<file path="src/rtl/psum_seq_ctrl.sv">
// Purpose : frame sequencer for the conv psum datapath; walks col/row, flags complete KERNELxKERNEL windows.
// Latency : window flag appears PIPE_LAT cycles after its beat; o_done PIPE_LAT+1 cycles after the last beat.
// Backpr. : o_ready is high only in RUN; i_valid low stalls col/row and the datapath shift enable.
//
// Ports:
//   clk, rst            clock, asynchronous active-high reset
//   i_start             frame start request (only honoured in IDLE)
//   o_busy / o_done     high in RUN or FLUSH / one-cycle end-of-frame pulse
//   i_valid / o_ready   pixel handshake; o_shift_en = i_valid & o_ready
//   o_col / o_row       position of the beat that would be accepted this cycle
//   o_win_valid         psum at datapath output is a complete window
//   o_win_last          qualifies the final o_win_valid of the frame
//   o_stall_cnt         (only with PSUM_SEQ_PERF_EN) RUN cycles with i_valid low, saturating
//
// Optional feature macro: PSUM_SEQ_PERF_EN
module psum_seq_ctrl #(
    parameter int IMG_W    = 28,
    parameter int IMG_H    = 28,
    parameter int KERNEL   = 3,
    parameter int PIPE_LAT = 2,
    localparam int CW = (IMG_W > 1) ? $clog2(IMG_W) : 1,
    localparam int RW = (IMG_H > 1) ? $clog2(IMG_H) : 1
) (
    input  logic          clk,
    input  logic          rst,
    input  logic          i_start,
    output logic          o_busy,
    output logic          o_done,
    input  logic          i_valid,
    output logic          o_ready,
    output logic          o_shift_en,
    output logic [CW-1:0] o_col,
    output logic [RW-1:0] o_row,
    output logic          o_win_valid,
`ifdef PSUM_SEQ_PERF_EN
    output logic          o_win_last,
    output logic [31:0]   o_stall_cnt
`else
    output logic          o_win_last
`endif
);

    localparam int FW = (PIPE_LAT > 1) ? $clog2(PIPE_LAT) : 1;

    localparam logic [CW-1:0] COL_MAX = CW'(IMG_W - 1);
    localparam logic [RW-1:0] ROW_MAX = RW'(IMG_H - 1);
    localparam logic [CW-1:0] COL_K1  = CW'(KERNEL - 1);
    localparam logic [RW-1:0] ROW_K1  = RW'(KERNEL - 1);
    localparam logic [FW-1:0] FL_MAX  = FW'(PIPE_LAT - 1);

    typedef enum logic [1:0] {
        S_IDLE,
        S_RUN,
        S_FLUSH,
        S_DONE
    } state_t;

    state_t              state;
    logic [CW-1:0]       col;
    logic [RW-1:0]       row;
    logic [FW-1:0]       flush_cnt;
    logic                busy_q;
    logic                done_q;
    logic                ready_q;
    logic [PIPE_LAT-1:0] win_sr;
    logic [PIPE_LAT-1:0] last_sr;

    logic col_end;
    logic row_end;
    logic win_term;
    logic last_term;

    assign o_shift_en = i_valid & ready_q;

    always_comb begin
        col_end   = (col == COL_MAX);
        row_end   = (row == ROW_MAX);
        win_term  = o_shift_en && (col >= COL_K1) && (row >= ROW_K1);
        // The final beat always lies in a complete window (IMG_W, IMG_H >= KERNEL).
        last_term = o_shift_en && col_end && row_end;
    end

    // Control FSM. Registered outputs are updated together with the state so
    // they line up with it exactly. On the final beat col/row are not advanced,
    // so they keep showing the last position through FLUSH and DONE.
    always_ff @(posedge clk or posedge rst) begin
        if (rst) begin
            state     <= S_IDLE;
            col       <= '0;
            row       <= '0;
            flush_cnt <= '0;
            busy_q    <= 1'b0;
            done_q    <= 1'b0;
            ready_q   <= 1'b0;
        end else begin
            case (state)
                S_IDLE: begin
                    if (i_start) begin
                        state   <= S_RUN;
                        col     <= '0;
                        row     <= '0;
                        busy_q  <= 1'b1;
                        ready_q <= 1'b1;
                    end
                end
                S_RUN: begin
                    if (o_shift_en) begin
                        if (col_end && row_end) begin
                            state     <= S_FLUSH;
                            ready_q   <= 1'b0;
                            flush_cnt <= '0;
                        end else if (col_end) begin
                            col <= '0;
                            row <= row + 1'b1;
                        end else begin
                            col <= col + 1'b1;
                        end
                    end
                end
                S_FLUSH: begin
                    if (flush_cnt == FL_MAX) begin
                        state  <= S_DONE;
                        busy_q <= 1'b0;
                        done_q <= 1'b1;
                    end else begin
                        flush_cnt <= flush_cnt + 1'b1;
                    end
                end
                S_DONE: begin
                    state  <= S_IDLE;
                    done_q <= 1'b0;
                end
                default: begin
                    state   <= S_IDLE;
                    busy_q  <= 1'b0;
                    done_q  <= 1'b0;
                    ready_q <= 1'b0;
                end
            endcase
        end
    end

    // Window flags track the datapath latency. They shift every cycle (not
    // only on o_shift_en) so the tail of the frame drains during FLUSH.
    always_ff @(posedge clk or posedge rst) begin
        if (rst) begin
            win_sr  <= '0;
            last_sr <= '0;
        end else begin
            win_sr[0]  <= win_term;
            last_sr[0] <= last_term;
            for (int i = 1; i < PIPE_LAT; i++) begin
                win_sr[i]  <= win_sr[i-1];
                last_sr[i] <= last_sr[i-1];
            end
        end
    end

    assign o_busy      = busy_q;
    assign o_done      = done_q;
    assign o_ready     = ready_q;
    assign o_col       = col;
    assign o_row       = row;
    assign o_win_valid = win_sr[PIPE_LAT-1];
    assign o_win_last  = last_sr[PIPE_LAT-1];

`ifdef PSUM_SEQ_PERF_EN
    logic [31:0] stall_cnt;

    always_ff @(posedge clk or posedge rst) begin
        if (rst) begin
            stall_cnt <= '0;
        end else if (state == S_IDLE && i_start) begin
            stall_cnt <= '0;
        end else if (state == S_RUN && !i_valid && stall_cnt != '1) begin
            stall_cnt <= stall_cnt + 1'b1;
        end
    end

    assign o_stall_cnt = stall_cnt;
`endif

endmodule

</file>
<file path="config.mk">
export PLATFORM = ihp-sg13g2
export DESIGN_NAME = psum_seq_ctrl
export DESIGN_NICKNAME = d
export VERILOG_FILES = /design/src/rtl/psum_seq_ctrl.sv
export SDC_FILE = /design/constraint.sdc
export NUM_CORES = 1
export LEC_CHECK = 0
export BUFFER_PORTS_ARGS = -buffer_cell sg13g2_buf_2
export CORE_ASPECT_RATIO = 0.8
export CORE_UTILIZATION = 23
export DETAILED_ROUTE_END_ITERATION = 10
export PLACE_DENSITY = 0.49
export SLEW_MARGIN = 20
export SYNTH_ARGS = -nofsm -noshare
export SYNTH_HDL_FRONTEND = slang
export SYNTH_SLANG_ARGS = --single-unit
</file>
<file path="constraint.sdc">
create_clock -name clk -period 2.05 [get_ports clk]
set_input_delay 0 -clock clk [delete_from_list [all_inputs] [get_ports clk]]
set_output_delay 0 -clock clk [all_outputs]
set_load 0.03 [all_outputs]
</file>
==> results of run 1 <==
==> sequential cells by signal, summed over array words and instances (netlist names) <==
signal     cells
flush_cnt      1
last_sr        2
o_busy         1
o_col          5
o_done         1
o_ready        1
o_row          5
state          2
win_sr         2
==> cells by family after synthesis <==
kind of cell / Yosys count / share of synthesized area, %
multiplexers: 2 / 1.878
AO/OA/AOI/OAI: 34 / 17.46
flip-flops: 20 / 50.71
AND/OR/NAND/NOR: 47 / 23.19
buffers and inverters: 17 / 6.761
==> stage by stage <==
stage / setup WS [ns] / power, mW
5_1_grt: 0.6934 / 0.9945
3_3_place_gp: 0.8376 / 0.7837
2_1_floorplan: 0.8347 / 0.7240
4_1_cts: 0.8023 / 0.9601
3_5_place_dp: 0.8180 / 0.7795
6_report: 0.8003 / 0.9527
==> area by class of cell <==
cell class                      count  area (sq um)
Fill cell                         564          5931
Sequential cell                    20         979.8
Multi-Input combinational cell     83         821.9
Timing Repair Buffer               23         201.4
Clock buffer                        5         72.58
Inverter                           13         70.76
==> worst max-delay path, cell delays in order (launching register included) <==
cell,delay (ns)
dfrbpq_1,0.26
nand3_1,0.19
or4_1,0.29
nor3_2,0.12
mux2_1,0.17
a21o_1,0.10
==> where the power goes <==
group	internal, mW	switching (mW)	total, mW
combinational	0.0612	0.0998	0.161
sequential	0.575	0.0367	0.612
clock	0.0897	0.0896	0.180
total	0.726	0.226	0.953
==> routing by layer <==
metal | share of wire, % | global-route usage, % | up-vias
Metal1 | - | - | 480
Metal2 | 50 | 7.923 | 397
Metal3 | 48 | 5.268 | 18
Metal4 | 1.8 | 0 | 0
Metal5 | 0 | 0 | -
==> synthesized netlist by cell type <==
cell / instances / area, sq um
buf_4: 2 / 29.03
or3_2: 2 / 29.03
buf_8: 1 / 23.59
nor2_1: 5 / 36.29
or4_2: 1 / 16.33
nand2b_1: 4 / 36.29
inv_1: 13 / 70.76
nand2_1: 12 / 87.09
nand3_1: 5 / 45.36
or4_1: 2 / 29.03
nand3b_1: 1 / 12.70
nor3_1: 3 / 27.22
nor2b_1: 2 / 18.14
buf_1: 1 / 7.258
mux2_1: 2 / 36.29
nor4_1: 2 / 21.77
a221oi_1: 1 / 14.52
dfrbpq_1: 20 / 979.8
or3_1: 1 / 12.70
nor3_2: 1 / 16.33
a22oi_1: 1 / 10.85
a21o_1: 6 / 76.20
nor2_2: 1 / 10.89
o21ai_1: 15 / 136.1
nand4_1: 2 / 21.77
a21oi_1: 11 / 99.79
and2_1: 3 / 27.22
==> final timing paths <==
check                      slack (ns)        from         end
min in group asynchronous        0.11         rst    state[0]
max                              0.80    state[0]    o_row[4]
max reg2reg                      0.80    state[0]    o_row[4]
min                              0.01     i_valid   win_sr[0]
max in group asynchronous        1.63         rst    o_col[3]
min reg2reg                      0.19  last_sr[0]  last_sr[1]
==> impl_results.md, run 1 <==
- Run status: finished, final reports clean
- Fin crit period: 1.250 ns
- Setup TNS: 0 ns
- Final worst path period share: 60.96%
- Diodes inserted: 0
- Initial Utilization: 23.92%
- GR Util All Layers: 3.213%
- Hold Path Stages: 3
- Max Root-Sink Buffers: 2
- Fraction of layout cells with a size suffix above 1: 20.14%
- Placed Instance Area: 2074 sq um
- Synth Register Bits: 20
- IO Pins: 20
- Post-Route Utilization: 26.57%
- Total die area: 16080 sq um
- WP data arrival: 1.33 ns
- Largest net degree at the start of global routing: 9
- Layout area overhead: 11.08%
- R2R cell count: 5
- CTS tree: done
- Vias in the first global route: 908
- Critical Path End Type: flop
- Drt initial violations: 63
- Post-DRT Antenna Nets: 0
- Final Hold Vio Count: 0
- Final worst clock skew: 0.009521 ns
- # setup viols final: 0
- Final net count: 150
- Antenna violations before repair: 0
- Pwr Density: 443.9 nW/um^2
- Peak VDD IR: 2.671 mV
- TAP cells: 0
- LEAKAGE: 376.6 nW
- Worst Setup Start Kind: flop
- 1st-pass router iterations: 4
- Gate Count Post-Synth: 120
- Syn Std Cell Area: 1932 sq um
- Clock transition at path regs: 0.05 ns
- Via count: 895
- Total routed wirelength: 3527 um
- Core area: 8078 sq um
- Crit Path Class: flop to flop
- # clock sinks: 20
- Most common cell after layout, fill and taps aside: dfrbpq_1
- Slew Viols, Final: 0
- CTS Buf Count: 5
- Post-CTS resize count: 0
- Skew-Pair Late Insertion Delay: 0.19 ns
- Routed wl Metal3: 1684 um
- Most frequent cells in the layout: 20 x dfrbpq_1, 19 x buf_2, 15 x o21ai_1
- Root Driver: buf_4
- Least-Margin Pin Slew: 0.2659 ns
- CP Max Fanout: 7
- Hold-fix buffers, CTS: 0
- Max-fanout violation count: 0
- Max Fclk: 0.8002 GHz
- DRT Metal2 WL: 1777 um
- Syn nets: 124
- Vias/cell: 6.215
- Routed length per instance: 24.49 um
- Worst EP required: 2.13 ns
- Overflow after GRT: 0
- Placed cells: 139
- Residual DRC count: 0
- Die H: 117.0 um
- H-tree levels: 2
- Post-Layout Cell Count: 144
- Yosys warns: 1
- Post-Syn Area per Cell: 16.10 sq um
- Rows: 21
- First-pass GRT wire length: 5702 um
- DR WL Metal4: 65 um
- Hold Worst Slack: 0.01001 ns
- I/O Buffers: 19
- Fin area: 2146 sq um
- Sequential share of the synthesized area: 50.71%
- Placed wire-length estimate: 2661 um
- RSZ-0062 raised after global routing: no
- Hold Crit Class: input pin to flop
- DIE WIDTH: 137.5 um
- Headroom to the max-slew limit: 89.39%
- Max Cap Viol: 0
- Postcts setup bufs: 0
- RePlAce Congestion: 0.4580
- Distinct cell type count after synthesis: 27
(Power assumes the default switching activity.)
==> run 2: changes to the inputs <==
Settings changed: ABC_AREA set to 1, PLACE_DENSITY 0.49 to 0.51.
Clock period 2.05 ns to 1.1 ns, I/O delays scaled along.
==> run 2 against run 1 <==
Compared with the run above:
- total power grew 110%
- core utilization grew 3.9 points
- routed wire length grew 6.6%
- clock skew shrank 0.0060 ns
- sequential share of layout area shrank 2.4 points
- global-route usage grew 0.36 points
==> impl_results.md, run 2 <==
- Run status: finished, final reports clean (unchanged)
- Fillers: 531 (was 564)
- LEAKAGE: 328.9 nW (was 376.6 nW)
- Max Fclk: 1.003 GHz
- GR Util All Layers: 3.573% (was 3.213%)
- Initial Utilization: 24.30% (was 23.92%)
- RePlAce Congestion: 0.4657 (was 0.4580)
- Placed cells: 156 (was 139)
- Most common cell after layout, fill and taps aside: nand2_1 (was dfrbpq_1)
- Hold path start: i_start (was i_valid)
- Final worst clock skew: 0.003503 ns (was 0.009521 ns)
- Worst EP required: 1.15 ns (was 2.13 ns)
- Max Cap Viol: 0 (unchanged)
- Top-area cell type share of the netlist area: 53.95% (was 50.71%)
- Final worst slack: 0.1029 ns (was 0.8003 ns)
- Skew-Pair Late Insertion Delay: 0.19 ns (about the same)
- Synth area leaders: dfrbpq_1 54%, nand2_1 16%, nand3_1 5.0%, inv_1 3.9%, nor2_1 3.2% (was dfrbpq_1 51%, o21ai_1 7.0%, a21oi_1 5.2%, nand2_1 4.5%, a21o_1 3.9%)
- Crit Path Class: input pin to flop (was flop to flop)
- Peak VDD IR: 4.186 mV (was 2.671 mV)
- Top-count cell post-synth: nand2_1 (was dfrbpq_1)
- Routed wl Metal3: 1780 um (was 1684 um)
- # clock sinks: 20 (unchanged)
- Post-Layout Cell Count: 170 (was 144)
- H-tree levels: 2 (unchanged)
- Ys flop type: dfrbpq_1 (unchanged)
- Max Root-Sink Buffers: 2 (unchanged)
- Total die area: 15380 sq um (was 16080 sq um)
- Rows: 20 (was 21)
- Routed length per instance: 22.12 um (was 24.49 um)
- Slew Viols, Final: 0 (unchanged)
- CP Max Fanout: 6 (was 7)
- Max-fanout violation count: 0 (unchanged)
- Setup TNS: 0 ns (unchanged)
- Gate Count Post-Synth: 122 (was 120)
- Worst slack at placement: 0.02092 ns (was 0.8180 ns)
- Most frequent cells in the layout: 37 x nand2_1, 22 x buf_2, 18 x buf_1 (was 20 x dfrbpq_1, 19 x buf_2, 15 x o21ai_1)
- Hold Path Stages: 4 (was 3)
- Syn nets: 126 (was 124)
- Overflow after GRT: 0 (unchanged)
- Sequential share of the synthesized area: 53.95% (was 50.71%)
- Launch point of the worst reg-to-reg path: o_col[2] (was state[0])
- IO Pins: 20 (unchanged)
- Post-Route Utilization: 30.49% (was 26.57%)
- Post-synth top cells: 39 x nand2_1, 20 x dfrbpq_1, 13 x inv_1, 10 x nand3_1, 8 x nor2_1 (was 20 x dfrbpq_1, 15 x o21ai_1, 13 x inv_1, 12 x nand2_1, 11 x a21oi_1)
- Via count: 943 (was 895)
- R2R cell count: 9 (was 5)
- 1st-pass router iterations: 4 (unchanged)
- I/O Buffers: 19 (unchanged)
- Drt initial violations: 38 (was 63)
- Total routed wirelength: 3761 um (was 3527 um)
- DIE WIDTH: 134.4 um (was 137.5 um)
- CTS tree: done (unchanged)
- Root Driver: buf_4 (unchanged)
- Synth Register Bits: 20 (unchanged)
- Antenna violations before repair: 0 (unchanged)
- Final Total Pwr: 1.973 mW (was 952.7 uW)
- CP Launch Point: i_valid (was state[0])
- Least-Margin Pin Slew: 0.2007 ns (was 0.2659 ns)
- DRT Metal2 WL: 1950 um (was 1777 um)
- RSZ-0062 raised after global routing: yes (was no)
- TAP cells: 0 (unchanged)
- Diodes inserted: 0 (unchanged)
- Layout area overhead: 25.47% (was 11.08%)
- Critical Path End Type: flop (unchanged)
- Final worst path period share: 90.65%
- Fin crit period: 0.9971 ns
- DR WL Metal4: 31 um (was 65 um)
- Largest net degree at the start of global routing: 9 (unchanged)
- # setup viols final: 0 (unchanged)
- Worst Setup Start Kind: input pin (was flop)
- Post-DRT Antenna Nets: 0 (unchanged)
- Die H: 114.5 um (was 117.0 um)
- Final Hold Vio Count: 0 (unchanged)
- Vias/cell: 5.547 (was 6.215)
- Placed wire-length estimate: 2871 um (was 2661 um)
- First-pass GRT wire length: 5889 um (was 5702 um)
- WP data arrival: 1.05 ns (was 1.33 ns)
- Distinct cell type count after synthesis: 20 (was 27)
- CTS Buf Count: 5 (unchanged)
- Sequential Area: 985.2 sq um (was 979.8 sq um)
- Pwr Density: 865.9 nW/um^2 (was 443.9 nW/um^2)
- Clock transition at path regs: 0.04 ns (was 0.05 ns)
- Post-Syn Area per Cell: 14.89 sq um (was 16.10 sq um)
- Yosys warns: 1 (unchanged)
- Syn Std Cell Area: 1816 sq um (was 1932 sq um)
- Final net count: 176 (was 150)
- Core area: 7475 sq um (was 8078 sq um)
- Hold Crit Class: input pin to flop (unchanged)
- Fraction of layout cells with a size suffix above 1: 23.53% (was 20.14%)
- Leading area contributor after synthesis: dfrbpq_1 (unchanged)
- Area of the multi-input gates: 762.0 sq um (was 821.9 sq um)
- Headroom to the max-slew limit: 92.00% (was 89.39%)
- Vias in the first global route: 956 (was 908)
- Residual DRC count: 0 (unchanged)
-- run 2: changes by cell type after synthesis, moves of 3 or more --
cell / previous run / this run
nor2_1: 5 / 8
and2_1: 3 / 0
a21o_1: 6 / 1
nand2_2: 0 / 3
a21oi_1: 11 / 2
nand2_1: 12 / 39
nand3_1: 5 / 10
o21ai_1: 15 / 6
-- run 2: final cells by class --
| cell class | count | share of cell area (%) |
|---|---|---|
| Clock buffer | 5 | 3.185 |
| Inverter | 14 | 3.662 |
| Multi-Input combinational cell | 88 | 33.44 |
| Sequential cell | 20 | 43.23 |
| Timing Repair Buffer | 43 | 16.48 |
-- run 2: worst paths after layout --
| check | to | slack (ns) |
|---|---|---|
| max in group asynchronous | o_row[2] | 0.69 |
| min in group asynchronous | last_sr[1] | 0.14 |
| min reg2reg | win_sr[1] | 0.19 |
| max reg2reg | flush_cnt | 0.13 |
| max | o_col[1] | 0.10 |
| min | state[0] | 0.13 |
-- run 2: timing repair --
item	in CTS	in global routing
resized for setup	0	6
endpoints found under the hold margin	0	1
hold buffers	0	1
endpoints found under the setup margin	0	12
setup buffers	0	9
-- run 2: cells by family after synthesis --
kind of cell,after synthesis,share of synthesized area (%)
AND/OR/NAND/NOR,73,32.67
flip-flops,20,53.95
buffers and inverters,14,4.496
AO/OA/AOI/OAI,12,6.488
XOR/XNOR,3,2.398
-- run 2: per-stage QoR --
stage / hold slack, ns / instance area [sq um]
floorplan: 0.1221 / 1816
global placement: 0.1837 / 2101
detailed placement: 0.1842 / 2101
CTS: 0.02252 / 2174
global route: 0.1486 / 2279
finish: 0.1303 / 2279
-- run 2: critical path, cell delays in order --
cell,delay (ns)
dlygate4sd3_1,0.36
buf_2,0.08
nand2_2,0.07
a22oi_1,0.16
buf_2,0.13
nand2_1,0.13
o21ai_1,0.13
-- run 2: power breakdown --
group	total, mW	internal, mW	switching [mW]
clock	0.321	0.167	0.154
sequential	1.14	1.11	0.0369
combinational	0.509	0.195	0.315
-- run 2: layer usage --
metal | vias to the layer above | share of wire (%) | GRT usage [%]
Metal1 | 515 | - | -
Metal2 | 418 | 52 | 8.571
Metal4 | 0 | 0.82 | 0
Metal5 | - | 0 | 0
Metal3 | 10 | 47 | 6.040
==> run 3: changes to the inputs <==
Settings changed: ABC_AREA 1 to unset.
==> run 3 against run 2 <==
Compared with the run above:
- the run now ends with setup timing unresolved
- critical path depth fell by 2
- flip-flop and latch count did not move
- combinational power is 19% lower
- critical path type is now flop to flop
- largest cell class unchanged
==> impl_results.md, run 3 (synthesis results as in run 1) <==
- Total die area: 16080 sq um (was 15380 sq um)
- Final Total Pwr: 1.902 mW (was 1.973 mW)
- RePlAce Congestion: 0.4506 (was 0.4657)
- Residual DRC count: 0 (unchanged)
- Routed wl Metal3: 1684 um (was 1780 um)
- Skew-Pair Late Insertion Delay: 0.19 ns (about the same)
- Drt initial violations: 82 (was 38)
- 1st-pass router iterations: 4 (unchanged)
- CTS Buf Count: 5 (unchanged)
- Diodes inserted: 0 (unchanged)
- Headroom to the max-slew limit: 90.33% (was 92.00%)
- Fin crit period: 1.160 ns (was 0.9971 ns)
- Max Root-Sink Buffers: 2 (unchanged)
- Slew Viols, Final: 0 (unchanged)
- Vias in the first global route: 1058 (was 956)
- Violated checks: setup timing
- Max-fanout violation count: 0 (unchanged)
- Layout area overhead: 27.14% (was 25.47%)
- Fillers: 559 (was 531)
- Most common cell after layout, fill and taps aside: buf_1 (was nand2_1)
- Root Driver: buf_4 (unchanged)
- Placed wire-length estimate: 3016 um (was 2871 um)
- Routed length per instance: 22.02 um (was 22.12 um)
- Reg2reg setup slack: -0.06 ns (was 0.13 ns)
- Most frequent cells in the layout: 29 x buf_1, 21 x buf_2, 15 x o21ai_1 (was 37 x nand2_1, 22 x buf_2, 18 x buf_1)
- Crit Path Class: flop to flop (was input pin to flop)
- Highest Signal Layer: Metal4 (unchanged)
- DRT Metal2 WL: 2091 um (was 1950 um)
- Hold Crit Class: input pin to flop (unchanged)
- DIE WIDTH: 137.5 um (was 134.4 um)
- CP Max Fanout: 7 (was 6)
- TAP cells: 0 (unchanged)
- Core area: 8078 sq um (was 7475 sq um)
- # setup viols final: 4 (was 0)
- Via count: 1021 (was 943)
- Vias/cell: 5.868 (was 5.547)
- Worst EP required: 1.17 ns (was 1.15 ns)
- Least-Margin Pin Slew: 0.2425 ns (was 0.2007 ns)
- Clock transition at path regs: 0.04 ns (about the same)
- Fraction of layout cells with a size suffix above 1: 28.16% (was 23.53%)
- LEAKAGE: 361.3 nW (was 328.9 nW)
- First-pass GRT wire length: 6307 um (was 5889 um)
- # clock sinks: 20 (unchanged)
- Total routed wirelength: 3831 um (was 3761 um)
- Worst Setup Start Kind: flop (was input pin)
- Sequential Area: 994.3 sq um (was 985.2 sq um)
- Run status: complete, but fails checks (was finished, final reports clean)
- Setup TNS: -0.1666 ns (was 0 ns)
- Peak VDD IR: 4.287 mV (was 4.186 mV)
- Largest net degree at the start of global routing: 9 (unchanged)
- Die H: 117.0 um (was 114.5 um)
- CTS tree: done (unchanged)
- Post-DRT Antenna Nets: 0 (unchanged)
- Max Fclk: 0.8618 GHz (was 1.003 GHz)
- Final worst path period share: 105.5% (was 90.65%)
- Overflow after GRT: 0 (unchanged)
- Initial Utilization: 23.92% (was 24.30%)
- Placed cells: 159 (was 156)
- Pwr Density: 774.1 nW/um^2 (was 865.9 nW/um^2)
- Antenna violations before repair: 0 (unchanged)
- Final worst clock skew: 0.004798 ns (was 0.003503 ns)
- Area of the multi-input gates: 849.1 sq um (was 762.0 sq um)
- Max Cap Viol: 0 (unchanged)
- Final Hold Vio Count: 0 (unchanged)
- WP data arrival: 1.23 ns (was 1.05 ns)
- DR WL Metal4: 55 um (was 31 um)
- I/O Buffers: 19 (unchanged)
- IO Pins: 20 (unchanged)
- GR Util All Layers: 3.493% (was 3.573%)
- RSZ-0062 raised after global routing: yes (unchanged)
- Post-Layout Cell Count: 174 (was 170)
- Final worst slack: -0.06040 ns (was 0.1029 ns)
- Critical Path End Type: flop (unchanged)
- Final net count: 177 (was 176)
- H-tree levels: 2 (unchanged)
- Rows: 21 (was 20)
-- run 3: cell count changes in the layout (fill, tap and decap cells not counted), moves of 3 or more --
| cell | delta |
|---|---|
| o21ai_1 | +9 |
| buf_1 | +11 |
| nand2_2 | -3 |
| nand3_1 | -5 |
| nand2_1 | -27 |
| dfrbpq_1 | -5 |
| a21o_1 | +4 |
| a21oi_1 | +6 |
| dfrbpq_2 | +5 |
| a21oi_2 | +3 |
| nor2_1 | -3 |
-- run 3: path summary, 6_finish.rpt --
check	from	endpoint	depth (start not counted)
setup / recovery	o_ready	o_row[4]	5
hold / removal	i_start	o_ready	3
setup reg to reg	o_ready	o_row[4]	5
hold reg to reg	win_sr[0]	win_sr[1]	0
max in group asynchronous	rst	o_row[4]	3
min in group asynchronous	rst	win_sr[0]	2
-- run 3: timing repair --
item                                    4_1_cts  5_1_grt
setup buffers                                 0        6
hold buffers                                  1        0
resized for setup                             1       12
endpoints found under the setup margin        5       11
pin swaps                                     3        5
endpoints found under the hold margin         1        0
-- run 3: through the flow --
step / instance area, sq um / setup slack [ns] / hold slack, ns / util [%]
floorplan: 1960 / -0.009282 / 0.1127 / -
global placement: 2239 / -0.002338 / 0.1847 / 27.72
detailed placement: 2239 / -0.009769 / 0.1845 / 27.72
CTS: 2353 / -0.001894 / 0.02658 / 29.13
global route: 2457 / -0.1002 / 0.03238 / 30.41
finish: 2457 / -0.06040 / 0.03316 / 30.41
-- run 3: critical path, stage by stage (launching register included) --
cell	delay (ns)
dfrbpq_2	0.21
nand3_1	0.14
or4_1	0.32
nor3_2	0.10
mux2_1	0.17
a21o_1	0.10
-- run 3: per-layer routing --
layer | track usage, % | vias to the layer above
Metal1 | - | 546
Metal2 | 9.001 | 459
Metal3 | 5.376 | 16
Metal4 | 0.08739 | 0
Metal5 | 0 | -
-- run 3: area by class of cell --
type,count,area share (%)
timing repair buffer,50,18.02
sequential,20,40.47
multi-input combinational,83,34.56
inverter,13,3.102
clock buffer,8,3.840
-- run 3: where the power goes --
part           switching [mW]  internal, mW
clock                   0.167         0.198
combinational           0.242         0.168
sequential             0.0414          1.08
